## src/rtl/mem_port_arbiter.sv

```systemverilog
// Fetch/data arbiter and sequencer for the single-ported unified memory.
// Optional starvation guard for fetch enabled by defining ARB_STARVE_GUARD_EN.
module mem_port_arbiter #(
    parameter int unsigned MAX_DATA_BURST = 4
) (
    input  logic        clk,
    input  logic        rst,
    // Fetch requester
    input  logic        if_req,
    input  logic [7:0]  if_addr,
    output logic        if_gnt,
    output logic        if_valid,
    output logic [31:0] if_rdata,
    // Data requester
    input  logic        d_req,
    input  logic        d_we,
    input  logic        d_signed,
    input  logic [1:0]  d_size,
    input  logic [7:0]  d_addr,
    input  logic [31:0] d_wdata,
    output logic        d_gnt,
    output logic        d_valid,
    output logic        d_err,
    output logic [31:0] d_rdata,
    // Memory command bus
    output logic        mem_sel,
    output logic        mem_read,
    output logic        mem_write,
    output logic        mem_signed,
    output logic [1:0]  mem_size,
    output logic [7:0]  mem_addr,
    output logic [31:0] mem_wdata,
    input  logic [31:0] mem_rdata,
    // Statistics
    output logic [15:0] if_stall_cnt
);

    localparam logic [1:0] SizeIllegal = 2'b11;

    if ((MAX_DATA_BURST < 1) || (MAX_DATA_BURST > 15)) begin : gen_bad_burst
        $error("MAX_DATA_BURST must be in 1..15");
    end

    typedef enum logic [1:0] {
        StIdle,
        StFetch,
        StData
    } state_e;

    state_e      state_q, state_d;

    logic        sel_q, sel_d;
    logic        read_q, read_d;
    logic        write_q, write_d;
    logic        signed_q, signed_d;
    logic [1:0]  size_q, size_d;
    logic [7:0]  addr_q, addr_d;
    logic [31:0] wdata_q, wdata_d;

    logic        if_valid_q, if_valid_d;
    logic [31:0] if_rdata_q, if_rdata_d;
    logic        d_valid_q, d_valid_d;
    logic        d_err_q, d_err_d;
    logic [31:0] d_rdata_q, d_rdata_d;

    logic [15:0] stall_q, stall_d;

    logic        starve_force;

`ifdef ARB_STARVE_GUARD_EN
    localparam logic [3:0] BurstLimit = 4'(MAX_DATA_BURST);

    logic [3:0] starve_cnt_q, starve_cnt_d;

    // Counts data grants that overtook a waiting fetch.
    always_comb begin
        starve_cnt_d = starve_cnt_q;
        if (!if_req || if_gnt) begin
            starve_cnt_d = 4'd0;
        end else if (d_gnt) begin
            starve_cnt_d = starve_cnt_q + 4'd1;
        end
    end

    always_ff @(posedge clk) begin
        if (rst) begin
            starve_cnt_q <= 4'd0;
        end else begin
            starve_cnt_q <= starve_cnt_d;
        end
    end

    assign starve_force = (starve_cnt_q == BurstLimit);
`else
    assign starve_force = 1'b0;
`endif

    // Grants: purely a function of requests, guard counter and reset.
    always_comb begin
        if_gnt = 1'b0;
        d_gnt  = 1'b0;
        if (!rst) begin
            if (d_req && !(if_req && starve_force)) begin
                d_gnt = 1'b1;
            end else if (if_req) begin
                if_gnt = 1'b1;
            end
        end
    end

    // Next command placed on the memory bus.
    always_comb begin
        state_d  = StIdle;
        sel_d    = 1'b0;
        read_d   = 1'b0;
        write_d  = 1'b0;
        signed_d = 1'b0;
        size_d   = 2'b00;
        addr_d   = 8'h00;
        wdata_d  = 32'h0;
        if (if_gnt) begin
            state_d = StFetch;
            sel_d   = 1'b1;
            addr_d  = if_addr;
        end else if (d_gnt) begin
            state_d  = StData;
            signed_d = d_signed;
            size_d   = d_size;
            addr_d   = d_addr;
            wdata_d  = d_wdata;
            // Illegal sizes are accepted but never strobe the memory.
            if (d_size != SizeIllegal) begin
                read_d  = ~d_we;
                write_d = d_we;
            end
        end
    end

    // Completion of the access currently on the bus.
    always_comb begin
        if_valid_d = 1'b0;
        if_rdata_d = if_rdata_q;
        d_valid_d  = 1'b0;
        d_err_d    = 1'b0;
        d_rdata_d  = d_rdata_q;
        unique case (state_q)
            StFetch: begin
                if_valid_d = 1'b1;
                if_rdata_d = mem_rdata;
            end
            StData: begin
                d_valid_d = 1'b1;
                if (size_q == SizeIllegal) begin
                    d_err_d   = 1'b1;
                    d_rdata_d = 32'h0;
                end else if (read_q) begin
                    d_rdata_d = mem_rdata;
                end
            end
            default: begin
            end
        endcase
    end

    always_comb begin
        stall_d = stall_q;
        if (if_req && !if_gnt && (stall_q != 16'hFFFF)) begin
            stall_d = stall_q + 16'd1;
        end
    end

    always_ff @(posedge clk) begin
        if (rst) begin
            state_q    <= StIdle;
            sel_q      <= 1'b0;
            read_q     <= 1'b0;
            write_q    <= 1'b0;
            signed_q   <= 1'b0;
            size_q     <= 2'b00;
            addr_q     <= 8'h00;
            wdata_q    <= 32'h0;
            if_valid_q <= 1'b0;
            if_rdata_q <= 32'h0;
            d_valid_q  <= 1'b0;
            d_err_q    <= 1'b0;
            d_rdata_q  <= 32'h0;
            stall_q    <= 16'h0;
        end else begin
            state_q    <= state_d;
            sel_q      <= sel_d;
            read_q     <= read_d;
            write_q    <= write_d;
            signed_q   <= signed_d;
            size_q     <= size_d;
            addr_q     <= addr_d;
            wdata_q    <= wdata_d;
            if_valid_q <= if_valid_d;
            if_rdata_q <= if_rdata_d;
            d_valid_q  <= d_valid_d;
            d_err_q    <= d_err_d;
            d_rdata_q  <= d_rdata_d;
            stall_q    <= stall_d;
        end
    end

    assign mem_sel      = sel_q;
    assign mem_read     = read_q;
    assign mem_write    = write_q;
    assign mem_signed   = signed_q;
    assign mem_size     = size_q;
    assign mem_addr     = addr_q;
    assign mem_wdata    = wdata_q;
    assign if_valid     = if_valid_q;
    assign if_rdata     = if_rdata_q;
    assign d_valid      = d_valid_q;
    assign d_err        = d_err_q;
    assign d_rdata      = d_rdata_q;
    assign if_stall_cnt = stall_q;

endmodule

```

## config.mk

```make
export PLATFORM = ihp-sg13g2
export DESIGN_NAME = mem_port_arbiter
export DESIGN_NICKNAME = d
export VERILOG_FILES = /design/src/rtl/mem_port_arbiter.sv
export SDC_FILE = /design/constraint.sdc
export NUM_CORES = 1
export LEC_CHECK = 0
export BUFFER_PORTS_ARGS = -buffer_cell sg13g2_buf_2
export CAP_MARGIN = 15
export CORE_ASPECT_RATIO = 1.1
export CORE_MARGIN = 24
export CORE_UTILIZATION = 35
export DETAILED_ROUTE_END_ITERATION = 10
export PLACE_DENSITY_LB_ADDON = 0.05
export SLEW_MARGIN = 25
export SYNTH_ARGS = -nofsm -noshare
export SYNTH_HDL_FRONTEND = slang
export SYNTH_SLANG_ARGS = --single-unit
```

## constraint.sdc

```tcl
create_clock -name clk -period 1.15 [get_ports clk]
set_input_delay 0.115 -clock clk [delete_from_list [all_inputs] [get_ports clk]]
set_output_delay 0.115 -clock clk [all_outputs]
set_load 0.05 [all_outputs]
```

==> Flow_metrics.wiki, run 1 <==
{| class="wikitable"
! Metric !! Value
|-
| Hold slack final || 30.26 ps
|-
| Power per unit of standard cell area || a little over 800 nW/um2
|-
| Largest cells by area after synthesis || sg13g2_dfrbpq_1, sg13g2_nand2_1, sg13g2_a21oi_1, sg13g2_nand4_1, sg13g2_and2_1
|-
| Critical Path AT || 1320 ps
|-
| First drt pass iteration count || 4
|-
| Pin count of the biggest net entering global routing || 17
|-
| Simple-Gate Fraction of Synth Area || about 20%
|-
| Worst-skew pair later-pin latency || 370 ps
|-
| Syn Inst Count || about 510
|-
| Remaining Overflow, GRT || 0
|-
| Count of pins on the block boundary || 219
|-
| Deepest level of the CTS H-tree || 5
|-
| Number of nets at the end of the flow || 1,119
|-
| Fill cell instance count of the final layout || 1,393
|-
| Final std cells w/o fill || 1,033
|-
| Tcrit/Tclk final || a little over nine tenths
|-
| Final GP Congestion || 0.6106
|-
| Maximum Capacitance Violations || 0
|-
| Class of the most critical setup path || flop to flop
|-
| Initial standard-cell utilization of the core || 35.88%
|-
| Max clock buf depth || 3
|-
| Number of max-fanout violations in the final report || 1
|-
| Count of standard-cell rows || 45
|-
| CP top delay family || buffers and inverters
|-
| Antenna Diode Count || 0
|-
| Required @ worst endpoint || between 1000 and 1500 ps
|-
| Top cell type by total area after synthesis || sg13g2_dfrbpq_1
|-
| TNS Setup || 0 ps
|-
| Timing-limited maximum frequency || slightly above 900 MHz
|-
| Critical R2R Launch || if_stall_cnt[2]$_SDFFE_PP0P_
|-
| Number of setup violations in the final report || 0
|-
| Post-Synthesis Mean Instance Area || 19.09 um2
|-
| First-pass GRT wire length || between 30,000 and 40,000 um
|-
| Launching instance or port of the critical path || if_stall_cnt[2]$_SDFFE_PP0P_
|-
| Result of the run || finished with violations
|-
| Maximum single-stage delay on the critical path || ~200 ps
|-
| Final routed wirelength across all metal layers || between 20,000 and 30,000 um
|-
| Tightest slew margin relative to the limit || 86.60%
|-
| Clock share of power || 44.7%
|-
| Crit path launch type || flop
|-
| Post-route ant nets || 0
|-
| Multiplexer fraction of the synthesized cell area || less than 1%
|-
| Area of combinational cells with multiple inputs || 2890 um2
|-
| Combinational cell fraction of total power || 6.6%
|-
| Pleak || 811.0 nW
|-
| Hold Path Class || input pin to flop
|-
| Core area || roughly 27,000 um2
|-
| Number of unique standard cell types used by synthesis || 25
|-
| Routed wire length per instance || ~26 um
|-
| Xor and xnor fraction of the mapped netlist area || 0%
|-
| Type of element capturing the critical path || flop
|-
| Count of placed standard cells including taps || 887
|-
| Count of input and output buffers || 218
|-
| Maximum vdd drop || 10,030 uV
|-
| TritonCTS clock tree || built
|-
| Starting DRT DRC Count || 270
|-
| Sequential cell area in the final layout || 6389 um2
|-
| Via-to-Cell Ratio || 5.026
|-
| Post-layout minimum cycle time || 1078 ps
|-
| Sequential Power Share || between 40% and 50%
|-
| Sinks on the clock net || 130
|-
| Relative area change from synthesis to final layout || 65.91%
|-
| Routed via count || 5,192
|-
| Synth top area share || 66.08%
|-
| Hpwl dp || 20,720 um
|-
| Number of design rule violations left after detail routing || 0
|-
| Aggregate global-route resource usage || under 10%
|-
| Fin. max-slew vios || 0
|-
| Clock transition at the register clock pins on the worst setup and hold paths after CTS || ~20 ps
|-
| TritonCTS buffer count || 49
|-
| Final worst clock skew || 3.481 ps
|-
| Unrepaired setup endpoints after global routing || false
|-
| Combinational family with the most area after synthesis || simple AND/OR/NAND/NOR gates
|-
| Proportion of layout cells with a drive suffix above 1 || 29.43%
|-
| Synth Register Bits || 130
|-
| Worst slew pin tran || 335.9 ps
|-
| Compound-Gate Fraction of Synth Area || 8.996%
|-
| Sum of buffers and inverters on the critical path || 3
|-
| Internal power || around 11 mW
|-
| Violated checks || fanout limit
|-
| Antenna violations before repair || 0
|-
| Clock root buffer || sg13g2_buf_8
|-
| Die Y-Extent || 222.0 um
|-
| Switching Share || 16.61%
|-
| Post-placement cell area || approximately 13,000 um2
|-
| Warnings from Yosys || 1
|-
| Slowest stage cell, crit path || sg13g2_dfrbpq_2
|-
| Hold Crit Start || d_req
|-
| Critical path fanouts, max || 5
|-
| Die boundary width || 206.2 um
|-
| Die outline area || 45,790 um2
|-
| Final count of hold timing violations || 0
|-
| Number of global-route vias before repair || approximately 5,500
|-
| Sequential element share of the synthesized area || 66.08%
|-
| CP Cell Sequence || nand4_1, buf_4, nor4_2, buf_2, buf_1, a21o_1, a21oi_1
|-
| Tap cell count || 0
|-
| Post-route cell area || 15,990 um2
|-
| Combined area of all synthesized cells || 9638 um2
|-
| Psw || 2.149 mW
|}
cells in the final DEF (no fill, tap or decap):
cell type,instances
sg13g2_buf_8,40
sg13g2_a221oi_1,2
sg13g2_dfrbpq_1,119
sg13g2_tiehi,130
sg13g2_nor4_2,2
sg13g2_mux2_1,5
sg13g2_or2_1,1
sg13g2_o21ai_1,5
sg13g2_buf_16,16
sg13g2_nor2_1,8
sg13g2_a21oi_1,75
sg13g2_nand4_1,37
sg13g2_nor3_1,8
sg13g2_buf_1,58
sg13g2_inv_1,19
sg13g2_nand3_1,4
sg13g2_and4_1,1
sg13g2_nor2b_1,9
sg13g2_buf_4,3
sg13g2_nor4_1,3
sg13g2_and2_1,41
sg13g2_dfrbpq_2,11
sg13g2_nor3_2,2
sg13g2_a21o_1,2
sg13g2_nand2b_1,2
sg13g2_dlygate4sd3_1,89
sg13g2_a22oi_1,8
sg13g2_nand2_1,103
sg13g2_buf_2,229
sg13g2_nand2_2,1
stage by stage:
step                      setup WS, ps  power, mW  utilization [%]
after floorplan                  6.870      6.706                -
after global placement           44.19      6.999            48.16
after detailed placement         9.598      7.008            48.21
after CTS                        6.009      13.02            59.38
after global routing             3.108      13.34            59.53
final                            71.62      12.94            59.53
what timing repair did:
action / 4_1_cts / 5_1_grt
endpoints found under the hold margin: 111 / 0
endpoints found under the setup margin: 2 / 17
pin swaps: 1 / 2
resized for setup: 0 / 4
setup buffers: 2 / 2
hold buffers: 89 / 0
tightest hold or removal path, stage by stage:
cell and delay (ps):
sg13g2_buf_2 80, sg13g2_buf_1 110, sg13g2_nor3_1 60
final cells by class:
cell class | instances | area share [%]
multi-input combinational | 319 | 18.08
clock buffer | 51 | 9.497
timing repair buffer | 384 | 25.93
sequential | 130 | 39.95
inverter | 17 | 0.5787
tie | 130 | 5.900
clock inverter | 2 | 0.06808
cell families (layout without fill, tap and decap cells):
group,after synthesis,after routing
DFF,130,130
and+or+nand+nor,222,222
other,1,130
buffers and inverters,55,454
muxes,5,5
AOI/OAI and AO/OA,92,92
Yosys cell counts:
cell type,number
sg13g2_or2_1,1
sg13g2_a21oi_1,75
sg13g2_a21o_1,2
sg13g2_and4_1,1
sg13g2_mux2_1,5
sg13g2_buf_1,36
sg13g2_nand2b_1,2
sg13g2_buf_2,1
sg13g2_nor3_2,2
sg13g2_dfrbpq_1,130
sg13g2_buf_8,1
sg13g2_nand2_1,104
sg13g2_nor4_2,1
sg13g2_and2_1,41
sg13g2_o21ai_1,5
sg13g2_nor2b_1,9
sg13g2_tiehi,1
sg13g2_a221oi_1,2
sg13g2_nor4_1,4
sg13g2_nand3_1,4
sg13g2_nor3_1,8
sg13g2_a22oi_1,8
sg13g2_nor2_1,8
sg13g2_nand4_1,37
sg13g2_inv_1,17
sequential cells by signal, indices dropped and copies added, names as in the netlist:
register and cells:
mem_read 1, mem_write 1, if_rdata 32, d_err 1, if_stall_cnt 16, mem_addr 8, mem_signed 1, mem_sel 1
if_valid 1, mem_size 2, d_valid 1, d_rdata 32, mem_wdata 32, state_q 1
power by group through the flow:
stage,Sequential (mW),Clock (mW),Combinational [mW]
global placement,6.34,0,0.657
detailed placement,6.35,0,0.661
floorplan,6.52,0,0.182
finish,6.30,5.78,0.859
CTS,6.30,5.87,0.850
global route,6.31,6.11,0.923
path summary, 6_finish.rpt:
kind	endpoint	slack, ps	depth (start not counted)
max	if_stall_cnt[12]$_SDFFE_PP0P_	70	7
min	mem_sel$_SDFF_PP0_	30	3
max reg2reg	if_stall_cnt[12]$_SDFFE_PP0P_	70	7
min reg2reg	if_rdata[26]$_SDFFE_PP0P_	290	2
metal layers:
metal	wire, um	GRT usage [%]	up-vias	share of wire, %
Metal5	0	0	-	0
Metal1	-	-	2751	-
Metal4	399	0.06819	0	1.5
Metal3	12680	13.20	92	47
Metal2	13880	18.69	2349	51
Note: power is estimated with default switching activity, not from simulation.
==> inputs of run 2 (changes only) <==
- BUFFER_PORTS_ARGS: -buffer_cell sg13g2_buf_2 -> default
- DONT_BUFFER_PORTS: default -> 1
- GPL_ROUTABILITY_DRIVEN: default -> 1
==> run 2 against run 1 <==
  * The run still ends with fanout limit unresolved
  * Design area is 12% lower
  * Clock power hardly changed
  * Register-to-register slack hardly changed
  * Final cell count is 21% lower
  * Sequential power is 3% higher
  * Routed wire length is 6.9% lower
  * Fmax is 0.68% higher
  * First-iteration DRC count is 14% lower
  * Worst setup slack better by 7.2 ps
  * Sequential share of layout area is 5.5 points higher
  * Clock skew is 0.52 ps higher
  * Worst hold slack worse by 1.4 ps
==> Flow_metrics.wiki, run 2 (synthesis gave the netlist of run 1 again) <==
{| class="wikitable"
! Metric !! Value
|-
| Result of the run || finished with violations
|-
| Violated checks || fanout limit
|-
| TritonCTS buffer count || 49
|-
| Power per unit of standard cell area || approximately 910 nW/um2
|-
| Critical Path Stages || 3
|-
| Type of element capturing the critical path || output pin
|-
| First-pass GRT wire length || between 30,000 and 40,000 um
|-
| Worst-skew pair later-pin latency || 370 ps
|-
| Number of setup violations in the final report || 0
|-
| Post-route ant nets || 0
|-
| Combinational cell fraction of total power || a little under 4%
|-
| Switching Share || 16.62%
|-
| Antenna Diode Count || 0
|-
| Maximum vdd drop || 9884 uV
|-
| TritonCTS clock tree || built
|-
| Worst Reg2Reg Path Length in Cells || 5
|-
| Post-layout minimum cycle time || 1071 ps
|-
| CP top delay family || buffers and inverters
|-
| Wire length on Metal3 || ~12,000 um
|-
| Via-to-Cell Ratio || 5.333
|-
| Critical Path AT || 960 ps
|-
| Number of max-fanout violations in the final report || 2
|-
| Starting DRT DRC Count || approximately 230
|-
| Most common cell after layout, fill and taps aside || sg13g2_tiehi
|-
| Proportion of layout cells with a drive suffix above 1 || about 11%
|-
| Clock transition at the register clock pins on the worst setup and hold paths after CTS || roughly 20 ps
|-
| Tap cell count || 0
|-
| Slowest stage cell, crit path || sg13g2_dlygate4sd3_1
|-
| Hpwl dp || around 19,000 um
|-
| Max clock buf depth || 3
|-
| Clock share of power || ~45%
|-
| Antenna violations before repair || 0
|-
| Final GP Congestion || 0.6069
|-
| Most frequent cells in the layout || sg13g2_tiehi, sg13g2_dfrbpq_1, sg13g2_nand2_1
|-
| Final count of hold timing violations || 0
|-
| Number of global-route vias before repair || 4,724
|-
| Unrepaired setup endpoints after global routing || false
|-
| Initial standard-cell utilization of the core || 35.88%
|-
| Required @ worst endpoint || slightly above 1000 ps
|-
| Internal reg-to-reg setup slack || 80 ps
|-
| Worst slew pin tran || 326.0 ps
|-
| Psw || roughly 2.1 mW
|-
| Crit path launch type || input pin
|-
| Pin count of the biggest net entering global routing || 89
|-
| Metal2 layer wirelength in the final routing || 12,690 um
|-
| Die boundary width || 206.2 um
|-
| Sinks on the clock net || 130
|-
| Number of nets at the end of the flow || 901
|-
| Critical path fanouts, max || 8
|-
| Deepest level of the CTS H-tree || 5
|-
| Critical R2R Launch || if_stall_cnt[8]$_SDFFE_PP0P_
|-
| Count of input and output buffers || 0
|-
| Remaining Overflow, GRT || 0
|-
| Tcrit/Tclk final || approximately 93%
|-
| Endpoint of the worst-slack reg-to-reg timing path || if_stall_cnt[10]$_SDFFE_PP0P_
|-
| Maximum single-stage delay on the critical path || about 450 ps
|-
| Die outline area || roughly 46,000 um2
|-
| Aggregate global-route resource usage || 7.308%
|-
| Sum of buffers and inverters on the critical path || 2
|-
| First drt pass iteration count || 4
|-
| Clock root buffer || sg13g2_buf_8
|-
| Count of pins on the block boundary || 219
|-
| Die Y-Extent || 222.0 um
|-
| Sequential Power Share || about half
|-
| TNS Setup || 0 ps
|-
| Launching instance or port of the critical path || d_req
|-
| CP Cell Sequence || dlygate4sd3_1, nor3_2, buf_2
|-
| Routed wire length per instance || 30.76 um
|-
| Final worst clock skew || 4.002 ps
|-
| Overall power consumption || about 13 mW
|-
| Class of the most critical setup path || input pin to output pin
|-
| Setup ws final || 78.85 ps
|-
| WL Metal4 || approximately 240 um
|-
| Count of standard-cell rows || 45
|-
| Placement Setup Slack || about 53 ps
|-
| Relative area change from synthesis to final layout || 45.97%
|-
| Pleak || 902.5 nW
|-
| Timing-limited maximum frequency || slightly above 900 MHz
|-
| End point of the critical path || if_gnt
|-
| Number of design rule violations left after detail routing || 0
|-
| Routed via count || around 4,400
|-
| Maximum Capacitance Violations || 0
|-
| Hold Path Class || input pin to flop
|-
| Final routed wirelength across all metal layers || 25,100 um
|-
| Tightest slew margin relative to the limit || just under 90%
|-
| Fill cell instance count of the final layout || approximately 1,500
|-
| Internal power || around 11 mW
|-
| Core area || 26,860 um2
|-
| Fin. max-slew vios || 0
|}
==> run 2: repair_timing <==
| item | 4_1_cts | 5_1_grt |
|---|---|---|
| setup endpoints to repair | 0 | 8 |
| gates resized for setup | 0 | 3 |
| endpoints found under the hold margin | 125 | 78 |
| setup buffers | 0 | 4 |
| hold buffers | 89 | 3 |
==> run 2: power by group through the flow <==
stage | Clock, mW | Sequential, mW | Combinational, mW
after floorplan | 0 | 6.52 | 0.182
after global placement | 0 | 6.54 | 0.236
after detailed placement | 0 | 6.54 | 0.239
after CTS | 5.90 | 6.50 | 0.444
after global routing | 6.12 | 6.50 | 0.544
final | 5.81 | 6.49 | 0.495
==> run 2: through the flow <==
step	hold WS (ps)	cells	instance area, um2	utilization (%)
finish	28.82	816	14070	52.37
global route	32.27	816	14070	52.37
CTS	-163.2	809	13950	51.92
detailed placement	170.6	666	10960	40.79
global placement	172.4	665	10950	40.76
floorplan	167.8	634	10590	-
==> run 2: routing by layer <==
layer   vias up  global-route usage [%]  share of wire, %
Metal1     2311                       -                 -
Metal2     2004                   17.06                51
Metal3       37                   12.62                48
Metal4        0                       0              0.96
Metal5        -                       0                 0
==> run 2: worst min-delay path by stage <==
stage | from | to | depth (start not counted)
2_1_floorplan | d_we | mem_read$_SDFF_PP0_ | 1
3_5_place_dp | d_we | mem_read$_SDFF_PP0_ | 1
6_report | rst | mem_addr[4]$_SDFF_PP0_ | 4
3_3_place_gp | d_we | mem_read$_SDFF_PP0_ | 1
5_1_grt | rst | mem_addr[4]$_SDFF_PP0_ | 4
4_1_cts | rst | if_stall_cnt[11]$_SDFFE_PP0P_ | 1
==> run 2: layout make-up <==
cell class	count	area (um2)	area share, %
Clock buffer	52	1526	10.85
Clock inverter	2	10.89	0.07738
Inverter	17	92.53	0.6577
Multi-Input combinational cell	319	2883	20.49
Sequential cell	130	6390	45.42
Tie cell	130	943.5	6.706
Timing Repair Buffer	166	2223	15.80
==> run 2: worst register-to-register path: stages (launching register included) <==
cell,delay (ps)
sg13g2_dfrbpq_2,190
sg13g2_nand4_1,110
sg13g2_buf_1,130
sg13g2_nor4_1,230
sg13g2_mux2_1,210
sg13g2_and2_1,80
==> inputs of run 3 (changes only) <==
- MAX_ROUTING_LAYER: default -> Metal4
- SETUP_SLACK_MARGIN: default -> 0.3
==> run 3 against run 2 <==
  * Sequential share of layout area shrank 4.8 points
  * Power grew 1.1%
  * Worst hold slack lost 200 ps
  * Die area is the same
  * Clock power is essentially flat
  * Clock skew grew 0.81 ps
  * Final cell count grew 3.8%
  * Critical endpoint is now if_stall_cnt[5]$_SDFFE_PP0P_
  * The run ends with hold timing, fanout limit unresolved
  * Utilization grew 7.4 points
  * Combinational power grew 21%
  * Worst setup slack gained 27 ps
  * Critical path depth grew 2
  * Clock-buffer cell count grew 2
==> Flow_metrics.wiki, run 3 (synthesis gave the netlist of run 1 again) <==
{| class="wikitable"
! Metric !! Value
|-
| Overall power consumption || 12.94 mW
|-
| Deepest level of the CTS H-tree || 5
|-
| Critical Path AT || 1270 ps
|-
| Final worst clock skew || between 4 and 5 ps
|-
| Post-placement cell area || 10,980 um2
|-
| First-pass GRT wire length || 37,560 um
|-
| Die boundary width || 206.2 um
|-
| Max clock buf depth || 3
|-
| Post-route ant nets || 0
|-
| Number of setup violations in the final report || 0
|-
| Post-layout minimum cycle time || roughly 1000 ps
|-
| Initial standard-cell utilization of the core || 35.88%
|-
| Internal reg-to-reg setup slack || 110 ps
|-
| Final routed wirelength across all metal layers || around 26,000 um
|-
| Tap cell count || 0
|-
| Count of placed standard cells including taps || 670
|-
| Maximum single-stage delay on the critical path || roughly 240 ps
|-
| Pin count of the biggest net entering global routing || just under 90
|-
| Core area || 26,860 um2
|-
| Violated checks || hold timing, fanout limit
|-
| Class of the most critical setup path || flop to flop
|-
| Proportion of layout cells with a drive suffix above 1 || approximately two fifths
|-
| Antenna violations before repair || 0
|-
| Critical path fanouts, max || 6
|-
| Hold Path Class || input pin to flop
|-
| Number of nets at the end of the flow || 930
|-
| Result of the run || finished with violations
|-
| Number of design rule violations left after detail routing || 0
|-
| Crit path launch type || flop
|-
| Starting DRT DRC Count || 173
|-
| Remaining Overflow, GRT || 0
|-
| Slowest stage cell, crit path || sg13g2_nor3_1
|-
| Worst slew pin tran || 299.2 ps
|-
| Hold slack final || -167.9 ps
|-
| TritonCTS buffer count || 49
|-
| Final std cells w/o fill || 847
|-
| Number of global-route vias before repair || approximately 4,700
|-
| Count of input and output buffers || 0
|-
| Number of max-fanout violations in the final report || 1
|-
| Via-to-Cell Ratio || 5.281
|-
| Unrepaired setup endpoints after global routing || true
|-
| Die outline area || 45,790 um2
|-
| Maximum vdd drop || 10,490 uV
|-
| Post-route cell area || 16,060 um2
|-
| Routed wire length per instance || just over 30 um
|-
| Die Y-Extent || 222.0 um
|-
| Fin. max-slew vios || 0
|-
| Aggregate global-route resource usage || between 10% and 20%
|-
| Most frequent cells in the layout || sg13g2_tiehi, sg13g2_dlygate4sd3_1, sg13g2_dfrbpq_2
|-
| Power per unit of standard cell area || 805.9 nW/um2
|-
| Maximum Capacitance Violations || 0
|-
| CP Cell Sequence || nand2_1, buf_1, nor3_1, a21oi_1, nor3_1
|-
| First drt pass iteration count || 4
|-
| Count of standard-cell rows || 45
|-
| Library cell appearing most often on the critical path || sg13g2_nor3_1
|-
| Finished Core Util || 59.77%
|-
| Tightest slew margin relative to the limit || ~88%
|-
| Count of pins on the block boundary || 219
|-
| Final GP Congestion || 0.7286
|-
| Timing-limited maximum frequency || 957.5 MHz
|-
| Hpwl dp || 18,910 um
|-
| Number of buffers inserted for hold repair after clock tree synthesis || 88
|-
| Sinks on the clock net || 130
|-
| TNS Setup || 0 ps
|-
| Setup ws final || 105.7 ps
|-
| Antenna Diode Count || 0
|-
| TritonCTS clock tree || built
|-
| Clock transition at the register clock pins on the worst setup and hold paths after CTS || roughly 20 ps
|-
| Routed via count || between 4,000 and 5,000
|-
| Tcrit/Tclk final || 90.81%
|-
| Type of element capturing the critical path || flop
|-
| Final count of hold timing violations || just over 80
|-
| Most common cell after layout, fill and taps aside || sg13g2_tiehi
|-
| Clock root buffer || sg13g2_buf_8
|-
| Required @ worst endpoint || 1380 ps
|-
| Worst-skew pair later-pin latency || 360 ps
|-
| Relative area change from synthesis to final layout || 66.58%
|-
| Placement Setup Slack || 51.25 ps
|-
| Pleak || roughly 830 nW
|}
run 3: per-layer routing:
metal | up-vias | routed length (um) | GRT usage (%)
Metal5 | - | 0 | -
Metal4 | 0 | 286 | 0
Metal3 | 50 | 12370 | 12.86
Metal2 | 2035 | 13670 | 17.56
Metal1 | 2388 | - | -
run 3: timing repair:
| action | in CTS | in global routing |
|---|---|---|
| pin swaps | 56 | 57 |
| cloned | 0 | 0 |
| setup endpoints to repair | 100 | 165 |
| hold endpoints to repair | 125 | 77 |
| setup buffers | 29 | 4 |
| gates resized for setup | 177 | 167 |
run 3: final cells by class:
cell class                      count  area (um2)
Fill cell                        1329       10810
Sequential cell                   130        6517
Multi-Input combinational cell    319        3538
Timing Repair Buffer              195        3413
Clock buffer                       54        1540
Tie cell                          130       943.5
Inverter                           17       92.53
Clock inverter                      2       10.89
run 3: path summary, 6_finish.rpt:
path	start	end	cells past startpoint
worst min register to register	d_rdata[2]$_SDFFE_PP0P_	d_rdata[2]$_SDFFE_PP0P_	2
worst max register to register	if_stall_cnt[0]$_SDFFE_PP0P_	if_stall_cnt[5]$_SDFFE_PP0P_	5
worst min-delay path	rst	if_stall_cnt[5]$_SDFFE_PP0P_	1
worst max-delay path	if_stall_cnt[0]$_SDFFE_PP0P_	if_stall_cnt[5]$_SDFFE_PP0P_	5
run 3: report_power, final:
group	total, mW	internal [mW]	switching [mW]
registers	6.52	6.30	0.227
logic	0.598	0.350	0.248
clock network	5.82	4.17	1.65
total	12.9	10.8	2.12
run 3: critical path, delay by kind of cell, from the launching register on:
kind,cells,cell delay (ps)
flops,1,220
compound gates,1,130
simple gates,3,440
buf+inv,1,120
